===== src/rtl/lsu_pkg.sv =====
// Shared types and constants for the load/store unit: FSM states, completion
// status codes, RV32I funct3 encodings and request legality helpers.
package lsu_pkg;

  typedef enum logic [1:0] {
    S_IDLE,
    S_REQ,
    S_WAIT,
    S_DONE
  } lsu_state_e;

  typedef enum logic [1:0] {
    ERR_OK       = 2'b00,
    ERR_MISALIGN = 2'b01,
    ERR_ILLEGAL  = 2'b10,
    ERR_TIMEOUT  = 2'b11
  } lsu_err_e;

  localparam logic [2:0] F3_LB  = 3'b000;
  localparam logic [2:0] F3_LH  = 3'b001;
  localparam logic [2:0] F3_LW  = 3'b010;
  localparam logic [2:0] F3_LBU = 3'b100;
  localparam logic [2:0] F3_LHU = 3'b101;
  localparam logic [2:0] F3_SB  = 3'b000;
  localparam logic [2:0] F3_SH  = 3'b001;
  localparam logic [2:0] F3_SW  = 3'b010;

  function automatic logic f3_legal(input logic is_load, input logic [2:0] f3);
    if (is_load) return f3 inside {F3_LB, F3_LH, F3_LW, F3_LBU, F3_LHU};
    return f3 inside {F3_SB, F3_SH, F3_SW};
  endfunction

  // funct3[1:0] encodes the access size for both loads and stores
  function automatic logic misaligned(input logic [2:0] f3, input logic [1:0] lo);
    case (f3[1:0])
      2'b01:   return lo[0];
      2'b10:   return lo != 2'b00;
      default: return 1'b0;
    endcase
  endfunction

endpackage


===== src/rtl/lsu_if.sv =====
// Memory-side bus of the load/store unit: request handshake plus response.
interface lsu_if;
  logic        mem_req_valid;
  logic        mem_req_ready;
  logic        mem_we;
  logic [31:0] mem_addr;
  logic [3:0]  mem_be;
  logic [31:0] mem_wdata;
  logic        mem_rsp_valid;
  logic [31:0] mem_rsp_data;

  modport master (
    output mem_req_valid, mem_we, mem_addr, mem_be, mem_wdata,
    input  mem_req_ready, mem_rsp_valid, mem_rsp_data
  );

  modport slave (
    input  mem_req_valid, mem_we, mem_addr, mem_be, mem_wdata,
    output mem_req_ready, mem_rsp_valid, mem_rsp_data
  );
endinterface


===== src/rtl/lsu_align.sv =====
// Combinational lane steering: byte enables, store data replication and
// load lane extraction with sign/zero extension.
module lsu_align
  import lsu_pkg::*;
(
  input  logic [2:0]  funct3,
  input  logic [1:0]  addr_lo,
  input  logic [31:0] wdata,
  input  logic [31:0] rsp_data,
  output logic [3:0]  be,
  output logic [31:0] store_data,
  output logic [31:0] load_data
);

  logic [7:0]  lane_byte;
  logic [15:0] lane_half;

  always_comb begin
    be         = 4'b0000;
    store_data = wdata;
    case (funct3[1:0])
      2'b00: begin
        be         = 4'b0001 << addr_lo;
        store_data = {4{wdata[7:0]}};
      end
      2'b01: begin
        be         = 4'b0011 << addr_lo;
        store_data = {2{wdata[15:0]}};
      end
      2'b10:   be = 4'b1111;
      default: be = 4'b0000;
    endcase
  end

  assign lane_byte = rsp_data[{addr_lo, 3'b000} +: 8];
  assign lane_half = rsp_data[{addr_lo[1], 4'b0000} +: 16];

  always_comb begin
    load_data = '0;
    case (funct3)
      F3_LB:   load_data = {{24{lane_byte[7]}}, lane_byte};
      F3_LH:   load_data = {{16{lane_half[15]}}, lane_half};
      F3_LW:   load_data = rsp_data;
      F3_LBU:  load_data = {24'h0, lane_byte};
      F3_LHU:  load_data = {16'h0, lane_half};
      default: load_data = '0;
    endcase
  end

endmodule


===== src/rtl/load_store_unit.sv =====
// Load/store unit: captures one core request, performs a single memory
// transaction with timeout, and reports completion, status and load data.
module load_store_unit
  import lsu_pkg::*;
#(
  parameter int MAX_WAIT = 255
) (
  input  logic        clk,
  input  logic        reset,
  input  logic        start,
  input  logic        is_load,
  input  logic        is_store,
  input  logic [2:0]  funct3,
  input  logic [31:0] addr,
  input  logic [31:0] wdata,
  output logic        busy,
  output logic        done,
  output logic [31:0] rdata,
  output logic [1:0]  err,
  lsu_if.master       mem
);

  localparam int CW = $clog2(MAX_WAIT + 1);
  localparam logic [CW-1:0] LAST = CW'(MAX_WAIT - 1);

  lsu_state_e    state_q, state_d;
  lsu_err_e      err_q, err_d;
  logic [CW-1:0] cnt_q, cnt_d;
  logic [31:0]   addr_q, addr_d;
  logic [31:0]   wdata_q, wdata_d;
  logic [31:0]   rdata_q, rdata_d;
  logic [2:0]    funct3_q, funct3_d;
  logic          is_load_q, is_load_d;
  logic [3:0]    be;
  logic [31:0]   store_data;
  logic [31:0]   load_data;
  logic          in_req;

  lsu_align u_align (
    .funct3     (funct3_q),
    .addr_lo    (addr_q[1:0]),
    .wdata      (wdata_q),
    .rsp_data   (mem.mem_rsp_data),
    .be         (be),
    .store_data (store_data),
    .load_data  (load_data)
  );

  // Progress (handshake or response) wins over timeout in the same cycle
  always_comb begin
    state_d   = state_q;
    err_d     = err_q;
    cnt_d     = cnt_q;
    addr_d    = addr_q;
    wdata_d   = wdata_q;
    rdata_d   = rdata_q;
    funct3_d  = funct3_q;
    is_load_d = is_load_q;
    case (state_q)
      S_IDLE: begin
        if (start && (is_load || is_store)) begin
          if ((is_load && is_store) || !f3_legal(is_load, funct3)) begin
            err_d   = ERR_ILLEGAL;
            state_d = S_DONE;
          end else if (misaligned(funct3, addr[1:0])) begin
            err_d   = ERR_MISALIGN;
            state_d = S_DONE;
          end else begin
            err_d     = ERR_OK;
            addr_d    = addr;
            wdata_d   = wdata;
            funct3_d  = funct3;
            is_load_d = is_load;
            cnt_d     = '0;
            state_d   = S_REQ;
          end
        end
      end
      S_REQ: begin
        cnt_d = cnt_q + 1'b1;
        if (mem.mem_req_ready) begin
          state_d = is_load_q ? S_WAIT : S_DONE;
        end else if (cnt_q >= LAST) begin
          err_d   = ERR_TIMEOUT;
          state_d = S_DONE;
        end
      end
      S_WAIT: begin
        cnt_d = cnt_q + 1'b1;
        if (mem.mem_rsp_valid) begin
          rdata_d = load_data;
          state_d = S_DONE;
        end else if (cnt_q >= LAST) begin
          err_d   = ERR_TIMEOUT;
          state_d = S_DONE;
        end
      end
      S_DONE:  state_d = S_IDLE;
      default: state_d = S_IDLE;
    endcase
  end

  always_ff @(posedge clk or posedge reset) begin
    if (reset) begin
      state_q   <= S_IDLE;
      err_q     <= ERR_OK;
      cnt_q     <= '0;
      addr_q    <= '0;
      wdata_q   <= '0;
      rdata_q   <= '0;
      funct3_q  <= '0;
      is_load_q <= 1'b0;
    end else begin
      state_q   <= state_d;
      err_q     <= err_d;
      cnt_q     <= cnt_d;
      addr_q    <= addr_d;
      wdata_q   <= wdata_d;
      rdata_q   <= rdata_d;
      funct3_q  <= funct3_d;
      is_load_q <= is_load_d;
    end
  end

  assign in_req = (state_q == S_REQ);
  assign busy   = (state_q != S_IDLE);
  assign done   = (state_q == S_DONE);
  assign err    = err_q;
  assign rdata  = rdata_q;

  // Bus outputs are forced to zero outside REQ so reset leaves them quiet
  assign mem.mem_req_valid = in_req;
  assign mem.mem_we        = in_req & ~is_load_q;
  assign mem.mem_addr      = in_req ? {addr_q[31:2], 2'b00} : 32'h0;
  assign mem.mem_be        = in_req ? be : 4'b0000;
  assign mem.mem_wdata     = in_req ? store_data : 32'h0;

endmodule


===== src/flat_wrapper.sv =====
// flat-port wrapper written by rule: the top's interface ports become plain ports
module load_store_unit_flat import lsu_pkg::*;
#(
  parameter int MAX_WAIT = 255
)
  (clk, reset, start, is_load, is_store, funct3, addr, wdata, busy, done, rdata, err, mem_mem_req_valid, mem_mem_we, mem_mem_addr, mem_mem_be, mem_mem_wdata, mem_mem_req_ready, mem_mem_rsp_valid, mem_mem_rsp_data);
  lsu_if mem_i ();
  input  logic clk;
  input  logic reset;
  input  logic start;
  input  logic is_load;
  input  logic is_store;
  input  logic [2:0] funct3;
  input  logic [31:0] addr;
  input  logic [31:0] wdata;
  output logic busy;
  output logic done;
  output logic [31:0] rdata;
  output logic [1:0] err;
  output wire logic [$bits(mem_i.mem_req_valid)-1:0] mem_mem_req_valid;
  output wire logic [$bits(mem_i.mem_we)-1:0] mem_mem_we;
  output wire logic [$bits(mem_i.mem_addr)-1:0] mem_mem_addr;
  output wire logic [$bits(mem_i.mem_be)-1:0] mem_mem_be;
  output wire logic [$bits(mem_i.mem_wdata)-1:0] mem_mem_wdata;
  input wire logic [$bits(mem_i.mem_req_ready)-1:0] mem_mem_req_ready;
  input wire logic [$bits(mem_i.mem_rsp_valid)-1:0] mem_mem_rsp_valid;
  input wire logic [$bits(mem_i.mem_rsp_data)-1:0] mem_mem_rsp_data;
  assign mem_mem_req_valid = mem_i.mem_req_valid;
  assign mem_mem_we = mem_i.mem_we;
  assign mem_mem_addr = mem_i.mem_addr;
  assign mem_mem_be = mem_i.mem_be;
  assign mem_mem_wdata = mem_i.mem_wdata;
  assign mem_i.mem_req_ready = mem_mem_req_ready;
  assign mem_i.mem_rsp_valid = mem_mem_rsp_valid;
  assign mem_i.mem_rsp_data = mem_mem_rsp_data;
  load_store_unit #(.MAX_WAIT(MAX_WAIT)) u_core (.clk(clk), .reset(reset), .start(start), .is_load(is_load), .is_store(is_store), .funct3(funct3), .addr(addr), .wdata(wdata), .busy(busy), .done(done), .rdata(rdata), .err(err), .mem(mem_i));
endmodule

===== config.mk =====
export PLATFORM = asap7
export DESIGN_NAME = load_store_unit_flat
export DESIGN_NICKNAME = d
export VERILOG_FILES = /design/src/rtl/lsu_pkg.sv /design/src/rtl/lsu_if.sv /design/src/rtl/lsu_align.sv /design/src/rtl/load_store_unit.sv /design/src/flat_wrapper.sv
export SDC_FILE = /design/constraint.sdc
export NUM_CORES = 1
export LEC_CHECK = 0
export ABC_AREA = 1
export ABC_CLOCK_PERIOD_IN_PS = 450
export BUFFER_PORTS_ARGS = -buffer_cell BUFx2_ASAP7_75t_R
export CORE_ASPECT_RATIO = 0.7
export CORE_MARGIN = 1
export CORE_UTILIZATION = 50
export CORNER = BC
export CTS_BUF_LIST = BUFx8_ASAP7_75t_R
export DETAILED_ROUTE_END_ITERATION = 12
export PLACE_DENSITY = 0.76
export SYNTH_ARGS = -nofsm -noshare
export SYNTH_HDL_FRONTEND = slang
export SYNTH_HIERARCHICAL = 1
export SYNTH_MINIMUM_KEEP_SIZE = 0
export SYNTH_SLANG_ARGS = --single-unit

===== constraint.sdc =====
# times in ps, capacitances in fF
create_clock -name clk -period 450 [get_ports clk]
set_input_delay 22.5 -clock clk [delete_from_list [all_inputs] [get_ports clk]]
set_output_delay 22.5 -clock clk [all_outputs]
set_load 2 [all_outputs]

Word level (Yosys, flattened, before mapping)
Index checks and enable logic that the tools add are counted.
{"block": "classes", "n_addsub": 1, "mul": 0, "div_mod_pow": 0, "order_cmp": 1, "eq_ne": 20, "shifts": 4, "n_mux": 36, "bitwise": 4, "reduce_logical": 20}
{"op": "case mux 32 bit (5 select lines)", "count": 1}
{"op": "2-to-1 mux 32 bit", "count": 2}
{"op": "case mux 32 bit (2 select lines)", "count": 1}
{"op": "indexed part select 32 x 6 -> 16 bit", "count": 1}
{"op": "indexed part select 32 x 6 -> 8 bit", "count": 1}
{"op": "2-to-1 mux 8 bit", "count": 3}
{"op": "2-to-1 mux 2 bit", "count": 11}
{"op": "case mux 8 bit (2 select lines)", "count": 1}
{"op": "equality test 3 bit, second input constant", "count": 4}
{"op": "2-to-1 mux 1 bit", "count": 12}
{"op": "case mux 4 bit (3 select lines)", "count": 1}
{"op": "AND reduction 4 bit", "count": 3}
{"op": "adder 8 x 1 -> 8 bit, second input constant", "count": 1}
{"op": "equality test 2 bit, second input constant", "count": 4}
{"op": ">= comparator 8 bit, second input constant", "count": 1}
{"op": "inequality test 2 bit, second input constant", "count": 4}
{"op": "case mux 2 bit (4 select lines)", "count": 1}
{"op": "equality test 2 x 1 -> 1 bit, second input constant", "count": 3}
{"op": "equality test 3 x 1 -> 1 bit, second input constant", "count": 2}
{"op": "equality test 3 x 2 -> 1 bit, second input constant", "count": 2}
{"op": "logical NOT 3 bit", "count": 2}
{"op": "case mux 2 bit (3 select lines)", "count": 1}
{"op": "nonzero test 2 bit", "count": 3}
{"op": "nonzero test 3 bit", "count": 2}
{"op": "other kinds (14)", "count": 19}
{"block": "word_totals", "regBits": 112, "latchBits": 0, "ram_bits": 0, "rom_bits": 0, "in_bits": 106, "output_inout_bits": 106, "elab_cells": 94, "n_memories": 0}

Longest topological paths before layout
Gate-level depths: netlist of the first run.
{"block": "logic_depth", "ltp_word": 16, "ltp_mapped": 10, "ltp_nobuf": 8}

Hierarchy
The synthesis of the first run kept the hierarchy.
{"module": "load_store_unit", "n_inst": 1, "cells_per_inst": 602, "area_each_um2": 85.453, "seq_area_each_um2": 42.457}
{"module": "lsu_align", "n_inst": 1, "cells_per_inst": 263, "area_each_um2": 25.996, "seq_area_each_um2": 0.000}

Worst setup path after synthesis of the first run
Ideal clock, no wire load.
{"block": "synth_timing", "kind": "reg-to-reg", "startpoint": "reg u_core.funct3_q[1]", "endpoint": "reg u_core.rdata_q[18] (netlist: u_core/rdata[18])", "setup_ps": 14.8, "arrival_time_ps": 200.5, "t_required_ps": 435.2, "setup_slack_ps": 234.7, "stages_incl_launch_ff": 11, "path_buffers": 2, "synth_period_minus_slack_ps": 215.3, "cell_sequence": "DFFASRHQNx1 > INVx1 > BUFx12f > INVx8 > NAND2x2 > AOI21x1 > BUFx6f > AOI21x1 > NAND2x2 > AND3x1 > AO21x1"}
{"block": "synth_via", "elab_chain_len": 2, "word_cells_on_any_way": 6, "cone_classes": "4 x eq/ne; 1 x mux; 1 x reduce/logical"}
{"item": "start: declaration", "line_no": "load_store_unit.sv:32", "rtl": "logic [2:0] funct3_q, funct3_d;"}
{"item": "start signal: assignment", "line_no": "load_store_unit.sv:120", "rtl": "funct3_q <= funct3_d;"}
{"item": "equality test 3 bit, or another cell as far along", "line_no": "lsu_align.sv:40", "rtl": "case (funct3)"}
{"item": "case mux 32 bit (5 select lines) (*)", "line_no": "lsu_align.sv:40"}
{"item": "via u_core.load_data[18]", "line_no": "load_store_unit.sv:36", "rtl": "logic [31:0] load_data;"}
{"item": "end signal: assignment", "line_no": "load_store_unit.sv:119", "rtl": "rdata_q <= rdata_d;"}
{"item": "end: declaration", "line_no": "load_store_unit.sv:31", "rtl": "logic [31:0] rdata_q, rdata_d;"}
The timed path passes the listed nets; every way through them passes the cells marked *.
A chain may end at the register's enable or synchronous reset.

Worst setup path in the final report of the first run
{"block": "layout_timing", "startpoint": "reg u_core.funct3_q[1]", "endpoint": "out mem_mem_be[1]"}
{"block": "layout_via", "elab_chain_len": 3, "word_cells_on_any_way": 5, "cone_classes": "2 x eq/ne; 2 x mux; 1 x reduce/logical"}
{"item": "equality test 2 bit, or another cell as far along", "line_no": "lsu_align.sv:21", "rtl": "case (funct3[1:0])"}
{"item": "case mux 4 bit (3 select lines) (*)", "line_no": "lsu_align.sv:21"}
{"item": "via u_core.be[1]", "line_no": "load_store_unit.sv:34", "rtl": "logic [3:0] be;"}
{"item": "2-to-1 mux 4 bit (*)", "line_no": "load_store_unit.sv:135", "rtl": "assign mem.mem_be = in_req ? be : 4'b0000;"}
{"item": "end: declaration", "line_no": "flat_wrapper.sv:23", "rtl": "output wire logic [$bits(mem_i.mem_be)-1:0] mem_mem_be;"}
Marks and branches as above.

==> results of run 1 <==
## final cells by class
| type | count | area (µm²) | share of cell area |
|---|---|---|---|
| Timing Repair Buffer | 312 | 23.1 | 0.166 |
| Sequential cell | 112 | 42.5 | 0.306 |
| Clock buffer | 10 | 1.75 | 0.0126 |
| Tie cell | 114 | 4.99 | 0.0359 |
| Inverter | 122 | 5.58 | 0.0402 |
| Clock inverter | 6 | 1.04 | 0.00746 |
| Tap cell | 90 | 2.62 | 0.0189 |
| Multi-Input combinational cell | 565 | 57.2 | 0.413 |
## metal layers
metal | GRT usage | share of wire | vias to the layer above | routed length, µm
M5 | 0.0403 | 0.056 | 2 | 143
M3 | 0.203 | 0.47 | 569 | 1190
M2 | 0.250 | 0.36 | 4675 | 916
M7 | 0 | 0 | - | 0
M1 | - | - | 3359 | -
M6 | 0 | 0 | 0 | 0
M4 | 0.0378 | 0.11 | 141 | 290
## synthesized netlist by cell type
cell type	n
AND2x2	46
AND3x1	70
AO21x1	53
AO221x1	8
AOI21x1	101
AOI22x1	2
BUFx10	1
BUFx12f	2
BUFx2	38
BUFx3	12
BUFx4f	2
BUFx6f	9
DFFASRHQNx1	112
INVx1	114
INVx2	6
INVx4	1
INVx8	1
NAND2x1	85
NAND2x2	8
NAND3x1	15
NAND3x2	1
NOR2x1	119
NOR2x2	2
NOR3x1	17
OA211x2	1
OA21x2	2
OAI21x1	30
OR3x1	1
OR4x1	1
TIEHIx1	1
TIELOx1	1
XNOR2x2	1
XOR2x2	2
## kinds of logic after synthesis
kind of cell,after synthesis
simple gates,365
compound gates,197
buf+inv,186
flops,112
xor+xnor,3
other cells,2
## state kept, by name (all words and copies together) (netlist names)
signal	cells
u_core/state_q	2
u_core/addr_q	32
u_core/wdata_q	32
u_core/cnt_q	8
u_core/funct3_q	3
u_core/is_load_q	1
u_core/rdata	32
u_core/err	2
## worst max-delay path, delay by kind of cell, from the launching register on
family	cells	cell delay, ps
and+or+nand+nor	2	84
buffers and inverters	3	107
AOI/OAI and AO/OA	1	29
DFF	1	39
## per-stage QoR
step | util | power [mW] | instances | instance area [µm²] | hold slack [ps]
CTS | 0.639 | 2.50 | 1320 | 138 | 0.00187
global route | 0.643 | 2.58 | 1331 | 139 | 0.0293
global placement | 0.599 | 2.21 | 1223 | 129 | 36.5
finish | 0.643 | 2.49 | 1331 | 139 | 0.435
detailed placement | 0.599 | 2.23 | 1223 | 129 | 36.7
floorplan | - | 1.95 | 977 | 116 | 24.0
## path summary, 6_finish.rpt
check / endpoint / slack [ps]
min: u_core/wdata_q[13]$_DFFE_PP0P_ / 0.4
max: mem_mem_be[1] / 120
min in group asynchronous: u_core/addr_q[17]$_DFFE_PP0P_ / 10
max reg2reg: u_core/rdata[13]$_DFFE_PP0P_ / 128
max in group asynchronous: u_core/wdata_q[18]$_DFFE_PP0P_ / 349
min reg2reg: u_core/wdata_q[6]$_DFFE_PP0P_ / 40
## power by group through the flow
stage	logic, mW	clock network [mW]	registers (mW)
2_1_floorplan	1.21	0	0.747
3_3_place_gp	1.46	0	0.754
3_5_place_dp	1.47	0	0.758
4_1_cts	1.49	0.257	0.747
5_1_grt	1.56	0.268	0.756
6_report	1.49	0.255	0.747
==> results.yml, run 1 <==
route:
  drt_pass1_iterations: 4
  drt_wl_total_um: 2540
  drtIter0Drc: 299
  vias: 8746
  wl_per_cell_um: 1.91
  drc: 0
  ant_nets: 0
  avgViaCountPerCell: 6.57
setup_path:
  rr_startpoint: "u_core/funct3_q[1]$_DFFE_PP0P_"
  crit_fanout: 21
  arrival_ps: 307
  worstSetupStartpointType: "register"
  endpoint_kind: "output port"
  crit_start: "u_core/funct3_q[1]$_DFFE_PP0P_"
  critical_path.most_common_cell: "INVx1"
  crit_slowest_cell: "NOR2x1"
  worstPathRequired_ps: 428
  critPathMaxStageDelay_ps: 66
  criticalPathCategory: "register to output port"
  r2r_cells: 7
  path_cells: "INVx1 -> NOR2x1 -> INVx1 -> OA211x2 -> AND3x1 -> BUFx2"
sta:
  rsz0062_at_grt: "no"
  worst_slack_ps: 120
  min_period_ps: 330
  finClkSkew_ps: 4.21
  hold_viol: 0
  finalSetupTns_ps: 0
  tightestPinTransition_ps: 203
  slew_violations: 0
  slew_headroom: 0.367
  setup_viol: 0
  clock.fmax_mhz: 3030
  finalCritPeriodShare: 0.733
global_route:
  grt_max_degree: 69
  grt_pass1_vias: 8224
  grt_overflow: 0
  grt_util_all_layers: 0.108
  grt_pass1_wl_um: 4000
synthesis:
  yosys-top-cells-area: "DFFASRHQNx1 38%, AOI21x1 11%, NOR2x1 9.3%"
  synth_comb_area_leader: "simple AND/OR/NAND/NOR gates"
  synth_adder_area_share: 0
  synthSimpleGateAreaFrac: 0.315
  ys_warn_count: 34
  synth-compound-area-share: 0.195
  synth_cells: 865
  syn_avg_cell_area_um2: 0.129
  syn_area_um2: 111
  ys_seq_area_frac: 0.381
  yosysTopAreaCell: "DFFASRHQNx1"
  synth_cell_type_count: 33
  yosysTopAreaCellShare: 0.381
  ys_ff_latch: 112
  synth_xor_area_frac: 0.00432
floorplanning:
  fp.coreArea_um2: 216
  fp.dieW_um: 19.8
  ios: 212
  dieArea_um2: 288
  dieHeight_um: 14.5
  num_rows: 45
  initial_core_util: 0.516
hold_path:
  worstHoldStart: "wdata[13]"
  worstHoldPathType: "input port to register"
  hold_depth: 4
pwr:
  pwr-share-comb: 0.598
  ir_drop_mv: 6.31
  p_per_area_mw_per_mm2: 18000
  p_int_mw: 1.36
  clock_power_share: 0.102
  seqPwrFrac: 0.299
  power.leakage_nw: 69.3
  p_sw_mw: 1.13
  netSwitchingFraction: 0.454
place:
  gp_congestion: 0.557
  dp_worst_setup_slack_ps: 134
  port_buffers: 209
  dpl.hpwl_um: 1880
layout:
  n_fill_cell: 1198
  area_growth_pct: 24.5
  layout_common_cells: "301 x BUFx2, 119 x NOR2x1, 113 x INVx1, 112 x DFFASRHQNx1, 112 x TIEHIx1"
  num_antenna_cells: 0
  drive_above_1_share: 0.322
  final_common_cell: "BUFx2"
  nets: 1342
cts:
  cts_tree: "built"
  post_cts.repair.setup_buffers: 0
  ctsHtreeMaxLevel: 3
  clk_pin_slew_ps: 18
  clock-sinks: 112
  clockBufferDepth: 2
  ctsRootBufferMaster: "BUFx8"
  cts_buffers: 9
  cts_resized: 0
  clk_latency_ps: 45
  ctsHoldBuffers: 81
job:
  maxCapViolCount: 0
status:
  outcome: "finished, final reports clean"
No activity file was read; power rests on OpenSTA's default activity.
==> run 2: changes to the inputs <==
--- a/config.mk
+++ b/config.mk
@@ -6,7 +6,7 @@
 export NUM_CORES = 1
 export LEC_CHECK = 0
 export ABC_AREA = 1
-export ABC_CLOCK_PERIOD_IN_PS = 450
+export ABC_CLOCK_PERIOD_IN_PS = 310
 export BUFFER_PORTS_ARGS = -buffer_cell BUFx2_ASAP7_75t_R
 export CORE_ASPECT_RATIO = 0.7
 export CORE_MARGIN = 1
==> constraint.sdc (replaced) <==
# times in ps, capacitances in fF
create_clock -name clk -period 310 [get_ports clk]
set_input_delay 15.5 -clock clk [delete_from_list [all_inputs] [get_ports clk]]
set_output_delay 15.5 -clock clk [all_outputs]
set_load 2 [all_outputs]
==> run 2 against run 1 <==
Compared with the run above:
- wire length increased by 2.8%
- power increased by 45%
- combinational power increased by 46%
==> results.yml, run 2 (synthesis gave the netlist of run 1 again) <==
global_route:
  grt_overflow: 0
  grt_max_degree: 69
  grt_pass1_wl_um: 4130
  grt_pass1_vias: 8426
  grt_util_all_layers: 0.111
setup_path:
  crit_family: "buffers and inverters"
  crit_fanout: 20
  endpoint_kind: "output port"
  criticalPathCategory: "register to output port"
  critPathMaxStageDelay_ps: 47
  worstSetupStartpointType: "register"
  critical_path.most_common_cell: "INVx1"
  critPathBufInv: 4
  worstPathRequired_ps: 295
  crit_slowest_cell: "DFFASRHQNx1"
  arrival_ps: 263
  path_cells: "INVx1 -> NOR2x1 -> BUFx3 -> INVx1 -> OA211x2 -> AND3x1 -> BUFx2"
pwr:
  p_per_area_mw_per_mm2: 25300
  power.leakage_nw: 72.8
  ir_drop_mv: 8.17
route:
  drt_pass1_iterations: 4
  drc: 0
  wl_per_cell_um: 1.88
  vias: 9091
  ant_nets: 0
  drt_wl_total_um: 2610
  drtIter0Drc: 299
  avgViaCountPerCell: 6.55
cts:
  clk_pin_slew_ps: 16
  post_cts.repair.setup_buffers: 0
  clockBufferDepth: 2
  clk_latency_ps: 44
  ctsHoldBuffers: 136
  cts_buffers: 9
  ctsRootBufferMaster: "BUFx8"
  ctsHtreeMaxLevel: 3
  cts_resized: 0
  clock-sinks: 112
  cts_tree: "built"
sta:
  finalCritPeriodShare: 0.897
  slew_headroom: 0.387
  min_period_ps: 278
  finClkSkew_ps: 3.64
  finalSetupTns_ps: 0
  clock.fmax_mhz: 3600
  tightestPinTransition_ps: 196
  hold_viol: 0
  rsz0062_at_grt: "no"
  setup_viol: 0
  slew_violations: 0
layout:
  area_growth_pct: 27.9
  drive_above_1_share: 0.352
  num_antenna_cells: 0
  final_area_um2: 143
  final_common_cell: "BUFx2"
  instances_no_fill: 1388
  nets: 1399
  layout_common_cells: "347 x BUFx2, 119 x NOR2x1, 113 x INVx1, 112 x DFFASRHQNx1, 112 x TIEHIx1"
floorplanning:
  dieHeight_um: 14.5
  dieArea_um2: 288
  ios: 212
  fp.coreArea_um2: 216
  fp.dieW_um: 19.8
  initial_core_util: 0.516
  num_rows: 45
place:
  dpl.hpwl_um: 1890
  post-place-cells: 1234
  dpl-instance-area_um2: 130
  gp_congestion: 0.558
  port_buffers: 209
job:
  maxCapViolCount: 0
hold_path:
  worstHoldPathType: "input port to register"
status:
  outcome: "finished, final reports clean"
==> run 2: cell types whose count changed in the layout (fill, tap and decap cells not counted) <==
cell,delta
BUFx2,+46
CKINVDCx6p67,-2
INVx2,+2
BUFx8,-1
BUFx6f,+3
BUFx3,+8
INVx4,+1
==> run 2: worst register-to-register path, stage by stage (launching register included) <==
cell and delay (ps):
DFFASRHQNx1 62, NAND2x2 25, NOR2x2 17, NAND3x2 53, BUFx3 44, NOR2x1 19
AOI21x1 11
==> run 2: cell type report <==
| class | count | area [µm²] |
|---|---|---|
| Tie cell | 114 | 4.99 |
| Timing Repair Buffer | 369 | 27.6 |
| Multi-Input combinational cell | 565 | 57.2 |
| Tap cell | 90 | 2.62 |
| Inverter | 122 | 5.58 |
| Clock inverter | 7 | 0.539 |
| Clock buffer | 9 | 1.57 |
| Sequential cell | 112 | 42.5 |
| Fill cell | 1183 | 73.3 |
==> run 2: path summary, 6_finish.rpt <==
check	start	end	slack [ps]	cells after the start
setup / recovery	u_core/funct3_q[0]$_DFFE_PP0P_	mem_mem_be[1]	32	7
hold / removal	addr[0]	u_core/addr_q[0]$_DFFE_PP0P_	2	4
setup reg to reg	u_core/state_q[0]$_DFFE_PP0P_	u_core/addr_q[5]$_DFFE_PP0P_	66	6
hold reg to reg	u_core/err[0]$_DFFE_PP0P_	u_core/err[0]$_DFFE_PP0P_	40	1
max in group asynchronous	reset	u_core/wdata_q[17]$_DFFE_PP0P_	236	5
min in group asynchronous	reset	u_core/addr_q[14]$_DFFE_PP0P_	9	5
==> run 2: stage by stage <==
stage                     power, mW  utilization  setup slack, ps  hold slack, ps
final                          3.61        0.661             32.0            1.51
after global routing           3.74        0.661             21.5            1.51
after CTS                      3.61        0.660             31.2           0.785
after detailed placement       3.24        0.604             71.9            29.8
after global placement         3.22        0.604             76.4            29.3
after floorplan                2.84            -             87.6            17.0
==> run 2: routing by layer <==
layer | global-route usage | routed length (µm)
M4 | 0.0441 | 328
M2 | 0.254 | 939
M5 | 0.0377 | 138
M7 | 0 | 0
M3 | 0.211 | 1200
M6 | 0 | 0
==> run 2: power by group <==
part           internal, mW  switching, mW
sequential            0.899          0.187
clock                 0.144          0.199
combinational         0.924           1.25
==> run 3: changes to the inputs <==
--- a/config.mk
+++ b/config.mk
@@ -14,7 +14,8 @@
 export CORNER = BC
 export CTS_BUF_LIST = BUFx8_ASAP7_75t_R
 export DETAILED_ROUTE_END_ITERATION = 12
-export PLACE_DENSITY = 0.76
+export PLACE_DENSITY = 0.87
+export RECOVER_POWER = 100
 export SYNTH_ARGS = -nofsm -noshare
 export SYNTH_HDL_FRONTEND = slang
 export SYNTH_HIERARCHICAL = 1
==> run 3 against run 2 <==
Compared with the run above:
- maximum frequency down 6.0%
- register-to-register slack got worse by 52 ps
- cell area decreased by 0.46%
- combinational power about the same
- cell count is 0.22% lower
- sequential cell count unchanged
- clock-buffer cell count is 1 higher
- critical path type is now register to register
==> results.yml, run 3 (synthesis gave the netlist of run 1 again) <==
status:
  outcome: "finished, final reports clean"
global_route:
  grt_pass1_wl_um: 4160
  grt_util_all_layers: 0.112
  grt_overflow: 0
  grt_pass1_vias: 8685
  grt_max_degree: 54
route:
  drtIter0Drc: 175
  wl_per_cell_um: 1.88
  drt_wl_total_um: 2600
  wl_m3_um: 1260
  drc: 0
  drt_pass1_iterations: 4
  vias: 9141
  ant_nets: 0
  maxUsedRoutingLayer: "M5"
  avgViaCountPerCell: 6.60
  wl_m4_um: 299
  wirelength_m2_um: 889
hold_path:
  worstHoldPathType: "input port to register"
place:
  gp_congestion: 0.557
  dpl.hpwl_um: 1920
  port_buffers: 209
  dp_worst_setup_slack_ps: 41.9
cts:
  ctsRootBufferMaster: "BUFx8"
  clockBufferDepth: 2
  cts_resized: 0
  clock-sinks: 112
  cts_buffers: 9
  clk_pin_slew_ps: 16
  ctsHtreeMaxLevel: 3
  post_cts.repair.setup_buffers: 0
  cts_tree: "built"
  clk_latency_ps: 43
sta:
  setup_viol: 0
  rsz0062_at_grt: "no"
  finalSetupTns_ps: 0
  slew_violations: 0
  slew_headroom: 0.377
  clock.fmax_mhz: 3380
  min_period_ps: 296
  tightestPinTransition_ps: 200
  hold_viol: 0
  finClkSkew_ps: 2.81
  finalCritPeriodShare: 0.954
  worst_slack_ps: 14.2
job:
  maxCapViolCount: 0
pwr:
  p_per_area_mw_per_mm2: 25400
  ir_drop_mv: 7.90
  finalPower_mw: 3.61
  power.leakage_nw: 71.8
setup_path:
  critPathMaxStageDelay_ps: 83
  arrival_ps: 324
  crit_fanout: 21
  r2r_slack_ps: 14
  path_cells: "NAND2x1 -> NOR2x2 -> NAND3x1 -> BUFx2 -> NOR2x1 -> AOI21x1"
  crit_slowest_cell: "NAND3x1"
  worstPathRequired_ps: 338
  worstSetupStartpointType: "register"
  criticalPathCategory: "register to register"
  endpoint_kind: "register"
layout:
  drive_above_1_share: 0.347
  nets: 1396
  area_growth_pct: 27.3
  final_common_cell: "BUFx2"
  num_antenna_cells: 0
  layout_common_cells: "354 x BUFx2, 119 x NOR2x1, 116 x INVx1, 112 x DFFASRHQNx1, 112 x TIEHIx1"
floorplanning:
  fp.dieW_um: 19.8
  dieHeight_um: 14.5
  dieArea_um2: 288
  num_rows: 45
  initial_core_util: 0.516
  ios: 212
  fp.coreArea_um2: 216
run 3: cell count changes in the layout (fill, tap and decap cells not counted), moves of 3 or more:
cell and delta:
BUFx2 +7, BUFx3 -7, BUFx6f -3, INVx1 +3, INVx2 -3
run 3: worst paths after layout:
check | startpoint | to | cells after the start
worst min-delay path | addr[1] | u_core/addr_q[1]$_DFFE_PP0P_ | 4
worst max-delay path | u_core/state_q[0]$_DFFE_PP0P_ | u_core/addr_q[7]$_DFFE_PP0P_ | 6
worst min register to register | u_core/wdata_q[3]$_DFFE_PP0P_ | u_core/wdata_q[3]$_DFFE_PP0P_ | 1
max in group asynchronous | reset | u_core/cnt_q[7]$_DFFE_PP0P_ | 4
worst max register to register | u_core/state_q[0]$_DFFE_PP0P_ | u_core/addr_q[7]$_DFFE_PP0P_ | 6
min in group asynchronous | reset | u_core/rdata[20]$_DFFE_PP0P_ | 3
run 3: per-layer routing:
| layer | GRT usage | vias to the layer above |
|---|---|---|
| M7 | 0 | - |
| M6 | 0 | 0 |
| M5 | 0.0400 | 0 |
| M4 | 0.0408 | 170 |
| M3 | 0.225 | 642 |
| M2 | 0.241 | 4861 |
| M1 | - | 3468 |
run 3: through the flow:
stage | hold WS [ps] | util | cells | instance area, µm²
4_1_cts | 0.272 | 0.659 | 1384 | 142
2_1_floorplan | 17.0 | - | 977 | 116
3_5_place_dp | 29.7 | 0.603 | 1233 | 130
3_3_place_gp | 29.4 | 0.603 | 1233 | 130
5_1_grt | 0.175 | 0.657 | 1385 | 142
6_report | 0.993 | 0.657 | 1385 | 142
run 3: repair_timing:
item / in CTS / in global routing
hold endpoints to repair: 99 / 1
hold buffers: 135 / 1
setup endpoints to repair: 0 / 0
run 3: power breakdown:
group          switching, mW  leakage [nW]  internal, mW
registers              0.190          13.2         0.900
logic                   1.25          56.7         0.919
clock network          0.193          1.86         0.157
total                   1.63          71.8          1.98
run 3: area by class of cell:
type	count	area (µm²)
fill	1122	73.9
timing repair buffer	366	27.0
inverter	122	5.54
sequential	112	42.5
tie	114	4.99
clock buffer	10	1.75
clock inverter	6	0.481
multi-input combinational	565	57.1
tap	90	2.62
run 3: worst max-delay path: cells and delay by family, from the launching register on:
kind                   cells  cell delay (ps)
AO/OA/AOI/OAI              1               11
buffers and inverters      1               54
flip-flops                 1               60
AND/OR/NAND/NOR            4              148
